[config.mk]
export PLATFORM = ihp-sg13g2
export DESIGN_NAME = fma_sign_ctrl
export DESIGN_NICKNAME = d
export VERILOG_FILES = /design/src/rtl/fma_sign_ctrl.sv
export SDC_FILE = /design/constraint.sdc
export NUM_CORES = 1
export LEC_CHECK = 0
export ABC_CLOCK_PERIOD_IN_PS = 2000
export BUFFER_PORTS_ARGS = -buffer_cell sg13g2_buf_4
export CAP_MARGIN = 25
export CORE_AREA = 20 20 83 86
export DETAILED_ROUTE_END_ITERATION = 6
export DIE_AREA = 0 0 103 106
export GPL_TIMING_DRIVEN = 1
export PLACE_DENSITY = 0.58
export RECOVER_POWER = 25
export SYNTH_ARGS = -nofsm -noshare
export SYNTH_HDL_FRONTEND = slang
export SYNTH_SLANG_ARGS = --single-unit
[constraint.sdc]
create_clock -name clk -period 2 [get_ports clk]
set_input_delay 0.6 -clock clk [delete_from_list [all_inputs] [get_ports clk]]
set_output_delay 0.6 -clock clk [all_outputs]
set_load 0.02 [all_outputs]
[src/rtl/fma_sign_ctrl.sv]
// -----------------------------------------------------------------------------
// fma_sign_ctrl
//
// Pipelined sign-control unit for the single-precision FMA datapath. For each
// lane it folds the fused-operation mode into the operand signs:
//   sign_P  = sign_A ^ sign_B ^ op[1]   (op[1] negates the product)
//   sign_Ce = sign_C ^ op[0]            (op[0] negates the addend)
// It also produces the two's-complement enable pair {sign_Ce, sign_P} and the
// effective-subtract flag sign_P ^ sign_Ce.
//
// LANES lanes share one valid/ready handshake and travel through STAGES
// register stages. Empty stages (bubbles) are collapsed, so the pipe keeps
// accepting work under backpressure until every stage is occupied.
//
// Parameters
//   LANES   number of parallel lanes (>= 1)
//   STAGES  register stages from input to output (>= 1)
//   TAG_W   width of the opaque sideband tag (>= 1)
//
// Ports
//   clk        clock, all state updates on the rising edge
//   rst        synchronous active-high reset
//   in_valid   input transaction present
//   in_ready   unit accepts the input this cycle (combinational from out_ready)
//   sign_A     multiplicand sign per lane
//   sign_B     multiplier sign per lane
//   sign_C     addend sign per lane
//   op         mode per lane, lane i uses op[2i+1:2i]
//   in_tag     sideband tag
//   out_valid  output transaction present
//   out_ready  consumer accepts the output this cycle
//   sign_P     effective product sign per lane
//   sign_Ce    effective addend sign per lane
//   two_en     lane i: two_en[2i+1:2i] = {sign_Ce[i], sign_P[i]}
//   eff_sub    effective subtract per lane
//   out_tag    tag of the transaction on the outputs
// -----------------------------------------------------------------------------
module fma_sign_ctrl #(
    parameter int LANES  = 1,
    parameter int STAGES = 2,
    parameter int TAG_W  = 4
) (
    input  logic                 clk,
    input  logic                 rst,
    input  logic                 in_valid,
    output logic                 in_ready,
    input  logic [LANES-1:0]     sign_A,
    input  logic [LANES-1:0]     sign_B,
    input  logic [LANES-1:0]     sign_C,
    input  logic [2*LANES-1:0]   op,
    input  logic [TAG_W-1:0]     in_tag,
    output logic                 out_valid,
    input  logic                 out_ready,
    output logic [LANES-1:0]     sign_P,
    output logic [LANES-1:0]     sign_Ce,
    output logic [2*LANES-1:0]   two_en,
    output logic [LANES-1:0]     eff_sub,
    output logic [TAG_W-1:0]     out_tag
);

    localparam int LAST = STAGES - 1;

    // -------------------------------------------------------------------------
    // Per-lane sign helpers
    // -------------------------------------------------------------------------

    // Product sign: XOR of the operand signs, optionally negated by op[2i+1].
    function automatic logic [LANES-1:0] calc_sign_p(
        input logic [LANES-1:0]   a,
        input logic [LANES-1:0]   b,
        input logic [2*LANES-1:0] m
    );
        logic [LANES-1:0] r;
        r = '0;
        for (int i = 0; i < LANES; i++) begin
            r[i] = a[i] ^ b[i] ^ m[2*i+1];
        end
        return r;
    endfunction

    // Effective addend sign: addend sign optionally negated by op[2i].
    function automatic logic [LANES-1:0] calc_sign_ce(
        input logic [LANES-1:0]   c,
        input logic [2*LANES-1:0] m
    );
        logic [LANES-1:0] r;
        r = '0;
        for (int i = 0; i < LANES; i++) begin
            r[i] = c[i] ^ m[2*i];
        end
        return r;
    endfunction

    // Interleave the two sign vectors into the per-lane enable pair
    // {sign_Ce, sign_P}; this is the layout the legacy decoder produced.
    function automatic logic [2*LANES-1:0] calc_two_en(
        input logic [LANES-1:0] p,
        input logic [LANES-1:0] ce
    );
        logic [2*LANES-1:0] r;
        r = '0;
        for (int i = 0; i < LANES; i++) begin
            r[2*i]   = p[i];
            r[2*i+1] = ce[i];
        end
        return r;
    endfunction

    // -------------------------------------------------------------------------
    // Entry computation (stage 0 input)
    // -------------------------------------------------------------------------
    logic [LANES-1:0]   ent_sp_s;
    logic [LANES-1:0]   ent_sce_s;
    logic [2*LANES-1:0] ent_te_s;
    logic [LANES-1:0]   ent_es_s;

    assign ent_sp_s  = calc_sign_p(sign_A, sign_B, op);
    assign ent_sce_s = calc_sign_ce(sign_C, op);
    assign ent_te_s  = calc_two_en(ent_sp_s, ent_sce_s);
    // Effective subtract is set exactly when the enable pair is 01 or 10.
    assign ent_es_s  = ent_sp_s ^ ent_sce_s;

    // -------------------------------------------------------------------------
    // Pipeline state
    // -------------------------------------------------------------------------
    logic               v_q   [STAGES];
    logic               v_d   [STAGES];
    logic [LANES-1:0]   sp_q  [STAGES];
    logic [LANES-1:0]   sp_d  [STAGES];
    logic [LANES-1:0]   sce_q [STAGES];
    logic [LANES-1:0]   sce_d [STAGES];
    logic [2*LANES-1:0] te_q  [STAGES];
    logic [2*LANES-1:0] te_d  [STAGES];
    logic [LANES-1:0]   es_q  [STAGES];
    logic [LANES-1:0]   es_d  [STAGES];
    logic [TAG_W-1:0]   tag_q [STAGES];
    logic [TAG_W-1:0]   tag_d [STAGES];

    logic               rdy_s [STAGES];
    logic               rdy_acc_s;

    // Ready chain: a stage can take new content if it is empty or everything
    // downstream of it can move. Built from the output end with a running
    // accumulator so the array is never read while it is being written.
    always_comb begin
        rdy_acc_s = out_ready;
        for (int k = STAGES - 1; k >= 0; k--) begin
            rdy_acc_s = rdy_acc_s | ~v_q[k];
            rdy_s[k]  = rdy_acc_s;
        end
    end

    // Next-state for every stage: hold by default, advance when ready.
    // Data only loads when a valid transaction arrives, so bubbles leave the
    // previous payload in place and merely clear the valid bit.
    always_comb begin
        for (int k = 0; k < STAGES; k++) begin
            v_d[k]   = v_q[k];
            sp_d[k]  = sp_q[k];
            sce_d[k] = sce_q[k];
            te_d[k]  = te_q[k];
            es_d[k]  = es_q[k];
            tag_d[k] = tag_q[k];
        end

        if (rdy_s[0]) begin
            v_d[0] = in_valid;
            if (in_valid) begin
                sp_d[0]  = ent_sp_s;
                sce_d[0] = ent_sce_s;
                te_d[0]  = ent_te_s;
                es_d[0]  = ent_es_s;
                tag_d[0] = in_tag;
            end else begin
                v_d[0] = 1'b0;
            end
        end else begin
            v_d[0] = v_q[0];
        end

        for (int k = 1; k < STAGES; k++) begin
            if (rdy_s[k]) begin
                v_d[k] = v_q[k-1];
                if (v_q[k-1]) begin
                    sp_d[k]  = sp_q[k-1];
                    sce_d[k] = sce_q[k-1];
                    te_d[k]  = te_q[k-1];
                    es_d[k]  = es_q[k-1];
                    tag_d[k] = tag_q[k-1];
                end else begin
                    v_d[k] = 1'b0;
                end
            end else begin
                v_d[k] = v_q[k];
            end
        end
    end

    // Stage registers with synchronous reset that flushes valids and payload.
    always_ff @(posedge clk) begin
        if (rst) begin
            for (int k = 0; k < STAGES; k++) begin
                v_q[k]   <= 1'b0;
                sp_q[k]  <= '0;
                sce_q[k] <= '0;
                te_q[k]  <= '0;
                es_q[k]  <= '0;
                tag_q[k] <= '0;
            end
        end else begin
            for (int k = 0; k < STAGES; k++) begin
                v_q[k]   <= v_d[k];
                sp_q[k]  <= sp_d[k];
                sce_q[k] <= sce_d[k];
                te_q[k]  <= te_d[k];
                es_q[k]  <= es_d[k];
                tag_q[k] <= tag_d[k];
            end
        end
    end

    // -------------------------------------------------------------------------
    // Outputs: straight from the last stage registers
    // -------------------------------------------------------------------------
    assign in_ready  = rdy_s[0];
    assign out_valid = v_q[LAST];
    assign sign_P    = sp_q[LAST];
    assign sign_Ce   = sce_q[LAST];
    assign two_en    = te_q[LAST];
    assign eff_sub   = es_q[LAST];
    assign out_tag   = tag_q[LAST];

endmodule

==> reports/metrics.yaml, run 1 <==
status: "finished, final reports clean"
drt_iter0_drc: 10
nFillCells: 242
multi_input_area_um2: 483
worstMarginPinSlew_ps: 211
endpoint_kind: "primary output"
ant_nets: 0
rr_startpoint: "v_q[0][1]"
port_buffers: 23
grt_pass1_vias: 578
hold_violations: 0
startpoint_type: "primary input"
synthMuxAreaShare: 0
grt_max_degree: 9
synth.largest_area_cell: "dfrbpq_1"
ios: 24
clockRootBuffer: "buf_2"
hold_ws_ps: 301
die_w_um: 103
cpMaxStageDelayCell: "dlygate4sd2_1"
fmax_mhz: 594
power_leakage_nw: 130
hp-start: "tag_q[0][3]"
critPathMaxFanout: 4
core_region_area_mm2: 0.00377
hpwl_um: 1860
syn-mean-instance-area_um2: 15.9
cts_hold_repair.buffers: 0
arrival_ps: 1080
clk_path_buf_depth: 2
cts_buffers: 5
cts_resized: 0
cts_setup_buffers: 0
cts.htree.levels: 2
worstHoldPathType: "reg -> reg"
synth_top_cell_area_share: 0.572
yosys-top-cells-area: "dfrbpq_1, nand2_1, a21oi_1, buf_1, xnor2_1"
viasPerCell: 4.66
rows: 16
critPathMaxStageDelay_ps: 200
period_share: 0.842
crit_required_ps: 1400
synth_cell_types: 16
synth_xor_area_frac: 0.0318
antenna_found_initial: 0
crit_start: "out_ready"
nNetsFinal: 136
crit_type: "in -> out"
cts_sinks: 16
drc: 0
rsz0062_at_grt: "false"
setup_violations: 0
syn_inst: 86
cp_cell_sequence: "dlygate4sd2_1, nand3b_1, buf_4"
slew_headroom: 0.916
syn_to_final_growth_pct: 30.9
tns_ps: 0
wl_um: 2350
ys_ff_latch: 16
place_congestion: 0.499
finClkSkew_ps: 1.40
grt_pass1_wl_um: 3720
track_usage: 0.0341
clock_latency_ps: 180
drv_fanout: 0
clkTransAtPathRegs_ps: 50
ys_seq_area_frac: 0.572
die_h_um: 106
drv_slew: 0
vias: 564
drive_above_1_share: 0.223
drtPass1Iterations: 4
p_per_area_mw_per_mm2: 350
diodes: 0
dieArea_mm2: 0.0109
synth-simple-area-share: 0.228
grt_overflow: 0
route.detailed.wl_per_inst_um: 19.4
final-seq-area_um2: 784
maxCapViolations: 0
syn-cell-area_mm2: 0.00137
yosysWarnings: 1
fin_crit_ps: 1680
synth_comb_area_leader: "simple AND/OR/NAND/NOR gates"
max-vdd-ir-drop_uv: 3660
n_tap_cell: 0
synth_compound_area_frac: 0.0927
initial_core_util: 0.363
cts_tree: "built"
-- power breakdown --
part           internal, mW  total (mW)  switching [mW]
Clock                0.0494       0.116          0.0668
Combinational        0.0277      0.0559          0.0281
Sequential            0.450       0.455         0.00516
-- metrics by stage --
step                      power (mW)  worst slack (ps)  std cells  instance area (um2)   util
final                          0.627               316        121                 1790  0.475
after global routing           0.654               290        121                 1790  0.475
after floorplan                0.492               564        101                 1480      -
after CTS                      0.636               456        121                 1790  0.475
after detailed placement       0.518               456        116                 1750  0.463
after global placement         0.517               465        116                 1750  0.463
-- kinds of logic (layout without fill, tap and decap cells) --
group | after synthesis | after routing
simple gates | 39 | 39
flops | 16 | 16
compound gates | 14 | 14
buf+inv | 13 | 33
xor+xnor | 3 | 3
other cells | 1 | 16
-- Yosys cell counts (all sizes together) --
cell type	number
xnor2	2
nand3b	1
buf	10
and3	1
dfrbpq	16
or3	1
nand2b	2
and2	2
nand2	26
inv	3
nor2	3
nor3	3
xor2	1
tiehi	1
a21oi	14
-- layout make-up --
| cell class | count | share of cell area |
|---|---|---|
| clock buffers | 5 | 0.0253 |
| inverters | 3 | 0.00911 |
| multi-input cells | 56 | 0.269 |
| flip-flops and latches | 16 | 0.437 |
| tie cells | 16 | 0.0648 |
| repair buffers | 25 | 0.194 |
-- worst paths after layout --
kind / to / slack (ps) / cells past startpoint
hold reg to reg: tag_q[0][7] / 300 / 2
setup reg to reg: es_q[0][0] / 1090 / 4
setup / recovery: in_ready / 320 / 3
hold / removal: tag_q[0][7] / 300 / 2
-- sequential cells by signal, summed over array words and instances, names as in the netlist --
| signal | count |
|---|---|
| sp_q | 1 |
| te_q | 3 |
| tag_q | 8 |
| v_q | 2 |
| es_q | 2 |
-- worst max-delay path: cells and delay by family --
| family | cells | cell delay [ps] |
|---|---|---|
| buffers and inverters | 2 | 330 |
| AND/OR/NAND/NOR | 1 | 160 |
-- layer usage --
layer	vias to the layer above	global-route usage	routed length (um)
Metal5	-	0	0
Metal4	0	0	11
Metal1	334	-	-
Metal2	228	0.0920	1340
Metal3	2	0.0507	1000
-- layout by cell type (no fill, tap or decap) --
cell	count
xnor2_1	2
xor2_1	1
buf_4	22
and3_1	1
nor3_1	3
nand2_1	26
tiehi	16
nor2_1	3
dlygate4sd2_1	1
a21oi_1	14
nand2b_1	2
or3_1	1
nand3b_1	1
and2_1	2
buf_2	5
buf_1	2
dfrbpq_1	16
inv_1	3
(Power assumes the default switching activity.)
==> run 2, diff against run 1 <==
ABC_CLOCK_PERIOD_IN_PS = 1600   (was 2000)
clock period = 1.6 ns   (was 2 ns; I/O delays follow)
==> run 2 against run 1 <==
- non-clock buffer count is the same
- power grew 25%
- critical endpoint unchanged
- worst hold slack lost 3.9 ps
- flip-flop and latch count is the same
- via count grew 2.5%
- clock-buffer cell count is the same
- die area is the same
- global-route usage is essentially flat
==> reports/metrics.yaml, run 2 (synthesis results as in run 1) <==
status: "finished, final reports clean"
largest_reg_flops: 8
drc: 0
clk_path_buf_depth: 2
setup_violations: 0
cts_setup_buffers: 0
period_share: 0.827
slew_headroom: 0.921
rsz0062_at_grt: "false"
hpwl_um: 1870
worstHoldPathType: "reg -> reg"
nFillCells: 234
grt_pass1_vias: 617
clock_latency_ps: 180
route.detailed.wl_per_inst_um: 19.4
ant_nets: 0
power_leakage_nw: 132
cts_resized: 0
p_per_area_mw_per_mm2: 438
max-vdd-ir-drop_uv: 3730
cts.htree.levels: 2
grt_overflow: 0
antenna_found_initial: 0
reg.largest.list: "tag_q x8, te_q x3"
die_w_um: 103
critPathMaxFanout: 4
dieArea_mm2: 0.0109
fmax_mhz: 755
cts_buffers: 5
crit_type: "in -> out"
final_cell_mix: "nand2_1, buf_4, dfrbpq_1, tiehi, a21oi_1"
vias: 578
ios: 24
cts_sinks: 16
crit_required_ps: 1120
endpoint_kind: "primary output"
diodes: 0
finClkSkew_ps: 1.30
drv_slew: 0
metal3_wirelength_um: 1010
clockRootBuffer: "buf_2"
drt_iter0_drc: 15
arrival_ps: 840
layout_commonest_cell: "nand2_1"
whs_path_depth: 2
maxCapViolations: 0
startpoint_type: "primary input"
viasPerCell: 4.78
worstMarginPinSlew_ps: 199
wl_um: 2350
rr_worst_depth: 4
power_uw: 785
top_register: "tag_q"
core_region_area_mm2: 0.00377
clkTransAtPathRegs_ps: 50
port_buffers: 23
wl_metal4_um: 86
cts_tree: "built"
die_h_um: 106
drv_fanout: 0
syn_to_final_growth_pct: 30.9
place_congestion: 0.501
fin_crit_ps: 1320
initial_core_util: 0.363
track_usage: 0.0346
hold_violations: 0
cts_hold_repair.buffers: 0
n_tap_cell: 0
grt_max_degree: 9
nNetsFinal: 136
tns_ps: 0
drtPass1Iterations: 4
drive_above_1_share: 0.231
rows: 16
grt_pass1_wl_um: 3800
metal2_length_um: 1260
## run 2: changes by cell type in the layout (fill, tap and decap cells not counted)
cell,before,now
buf_4,22,23
dlygate4sd2_1,1,0
## run 2: power by group
part,internal [mW],switching (mW)
registers,0.562,0.00626
clock network,0.0617,0.0848
logic,0.0349,0.0348
## run 2: worst max-delay path, stage by stage
cell and delay (ps):
buf_4 60, nand3b_1 170, buf_4 140
## run 2: through the flow
stage | hold WS, ps | cells | setup WS (ps) | instance area (um2) | utilization
finish | 297 | 121 | 276 | 1790 | 0.475
global route | 320 | 121 | 255 | 1790 | 0.475
CTS | 301 | 121 | 287 | 1790 | 0.475
detailed placement | 288 | 116 | 287 | 1750 | 0.463
global placement | 286 | 116 | 302 | 1750 | 0.463
floorplan | 273 | 101 | 334 | 1480 | -
## run 2: cell type report
cell class	instances	area [um2]	area share
inverter	3	16.3	0.00911
clock buffer	5	45.4	0.0253
sequential	16	784	0.437
multi-input combinational	56	483	0.269
timing repair buffer	25	348	0.194
tie	16	116	0.0648
## run 2: per-layer routing
layer / track usage / share of wire / vias up
Metal1: - / - / 334
Metal5: 0 / 0 / -
Metal4: 0 / 0.037 / 0
Metal2: 0.0920 / 0.53 / 231
Metal3: 0.0523 / 0.43 / 13
## run 2: worst paths after layout
path | from | slack (ps) | end
setup reg to reg | v_q[0][0] | 680 | es_q[0][0]
hold reg to reg | tag_q[0][0] | 300 | tag_q[0][4]
hold / removal | tag_q[0][0] | 300 | tag_q[0][4]
setup / recovery | out_ready | 280 | in_ready
==> run 3, diff against run 2 <==
ABC_AREA = 1   (was unset)
ABC_CLOCK_PERIOD_IN_PS = 1300   (was 1600)
PLACE_DENSITY = 0.59   (was 0.58)
clock period = 1.3 ns   (was 1.6 ns; I/O delays follow)
==> run 3 against run 2 <==
- first-iteration DRC count is the same
- cell count grew 5.0%
- flip-flop and latch count is the same
- clock power grew 22%
- wire length shrank 3.9%
- worst hold slack lost 5.0 ps
- sequential share of layout area shrank 0.99 points
- synthesized area grew 2.6%
- via count shrank 0.87%
- setup slack lost 130 ps
- register-to-register slack lost 320 ps
==> reports/metrics.yaml, run 3 <==
ios: 24
grt_pass1_vias: 633
track_usage: 0.0341
layout_commonest_cell: "buf_4"
hold_violations: 0
cts_hold_repair.buffers: 0
dieArea_mm2: 0.0109
ys_seq_area_frac: 0.557
synth_cell_types: 16
drtPass1Iterations: 3
slew_headroom: 0.934
max-vdd-ir-drop_uv: 2630
status: "finished, final reports clean"
syn-cell-area_mm2: 0.00141
hpwl_um: 1880
drv_slew: 0
power_mw: 1.01
worstHoldPathType: "reg -> reg"
pre_cts_ws_ps: 134
synth_common_cells: "dfrbpq_1, inv_1, a21oi_1, o21ai_1, buf_1"
largest_reg_flops: 8
fin_cells: 127
fin_ws_ps: 142
route.detailed.wl_per_inst_um: 17.8
top_register: "tag_q"
finClkSkew_ps: 1.58
grt_overflow: 0
die_h_um: 106
wl_um: 2260
hold_ws_ps: 292
die_w_um: 103
cts_resized: 0
drc: 0
arrival_ps: 770
drive_above_1_share: 0.276
clkTransAtPathRegs_ps: 50
final_cell_mix: "buf_4, inv_1, dfrbpq_1, tiehi"
cts_buffers: 5
cts_sinks: 16
cts_tree: "built"
syn_to_final_growth_pct: 30.5
port_buffers: 23
grt_max_degree: 9
fin_crit_ps: 1160
crit_type: "in -> out"
nNetsFinal: 142
synth_ff_type: "dfrbpq_1"
maxCapViolations: 0
synth_top_cell_area_share: 0.557
yosys-top-cells-area: "dfrbpq_1, a21oi_1, o21ai_1, inv_1, nand2_2"
ys_ff_latch: 16
crit_required_ps: 910
drv_fanout: 0
power_leakage_nw: 130
dp.cells: 122
diodes: 0
core_region_area_mm2: 0.00377
place_congestion: 0.497
cts_setup_buffers: 0
vias: 573
antenna_found_initial: 0
startpoint_type: "primary input"
reg.largest.list: "tag_q x8, te_q x3"
rsz0062_at_grt: "false"
cts.htree.levels: 2
rows: 16
syn_inst: 89
synth.largest_area_cell: "dfrbpq_1"
ant_nets: 0
critPathMaxFanout: 4
initial_core_util: 0.373
setup_violations: 0
tns_ps: 0
fmax_mhz: 864
endpoint_kind: "primary output"
clockRootBuffer: "buf_2"
syn-mean-instance-area_um2: 15.8
drt_iter0_drc: 15
yosysWarnings: 1
period_share: 0.891
grt_pass1_wl_um: 3770
clock_latency_ps: 180
p_per_area_mw_per_mm2: 553
viasPerCell: 4.51
clk_path_buf_depth: 2
n_tap_cell: 0
worstMarginPinSlew_ps: 166
## run 3: changes by cell type in the layout (fill, tap and decap cells not counted), sizes merged, moves of 2 or more
cell / delta
nor2b: +2
buf: +2
nand2: -16
o21ai: +13
nor2: -3
nand3: +4
inv: +14
and2: -2
nor3: -3
## run 3: metal layers
layer / wire (um) / global-route usage / vias up / part of all wire
Metal2: 1220 / 0.0828 / 225 / 0.54
Metal4: 0 / 0 / 0 / 0
Metal1: - / - / 348 / -
Metal5: 0 / 0 / - / 0
Metal3: 1040 / 0.0573 / 0 / 0.46
## run 3: logic make-up after synthesis
group | count (synthesis) | synth area share
AOI/OAI and AO/OA | 27 | 0.178
xor gates and xnor gates | 2 | 0.0206
buffers and inverters | 26 | 0.129
DFF | 16 | 0.557
other | 1 | 0.00516
and+or+nand+nor | 17 | 0.110
## run 3: final timing paths
path / from / endpoint / slack [ps] / depth (start not counted)
worst max-delay path: out_ready / in_ready / 140 / 4
worst min-delay path: tag_q[0][2] / tag_q[0][2] / 290 / 2
worst max register to register: v_q[0][1] / tag_q[0][0] / 360 / 5
worst min register to register: tag_q[0][2] / tag_q[0][2] / 290 / 2
## run 3: worst max-delay path, stage by stage
cell,delay [ps]
buf_4,60
inv_1,40
nand3_1,150
buf_4,140
## run 3: stage by stage
step / instance area, um2 / util
4_1_cts: 1850 / 0.489
6_report: 1830 / 0.486
2_1_floorplan: 1520 / -
5_1_grt: 1830 / 0.486
3_5_place_dp: 1800 / 0.477
3_3_place_gp: 1800 / 0.477
## run 3: area by class of cell
| class | count | area [um2] |
|---|---|---|
| Clock buffer | 5 | 45.4 |
| Timing Repair Buffer | 27 | 367 |
| Sequential cell | 16 | 784 |
| Inverter | 17 | 92.5 |
| Multi-Input combinational cell | 46 | 430 |
| Fill cell | 235 | 1940 |
| Tie cell | 16 | 116 |
## run 3: report_power, final
part           switching (mW)  internal, mW
sequential             0.0118         0.703
combinational          0.0595        0.0587
clock                   0.104        0.0759
total                   0.176         0.838
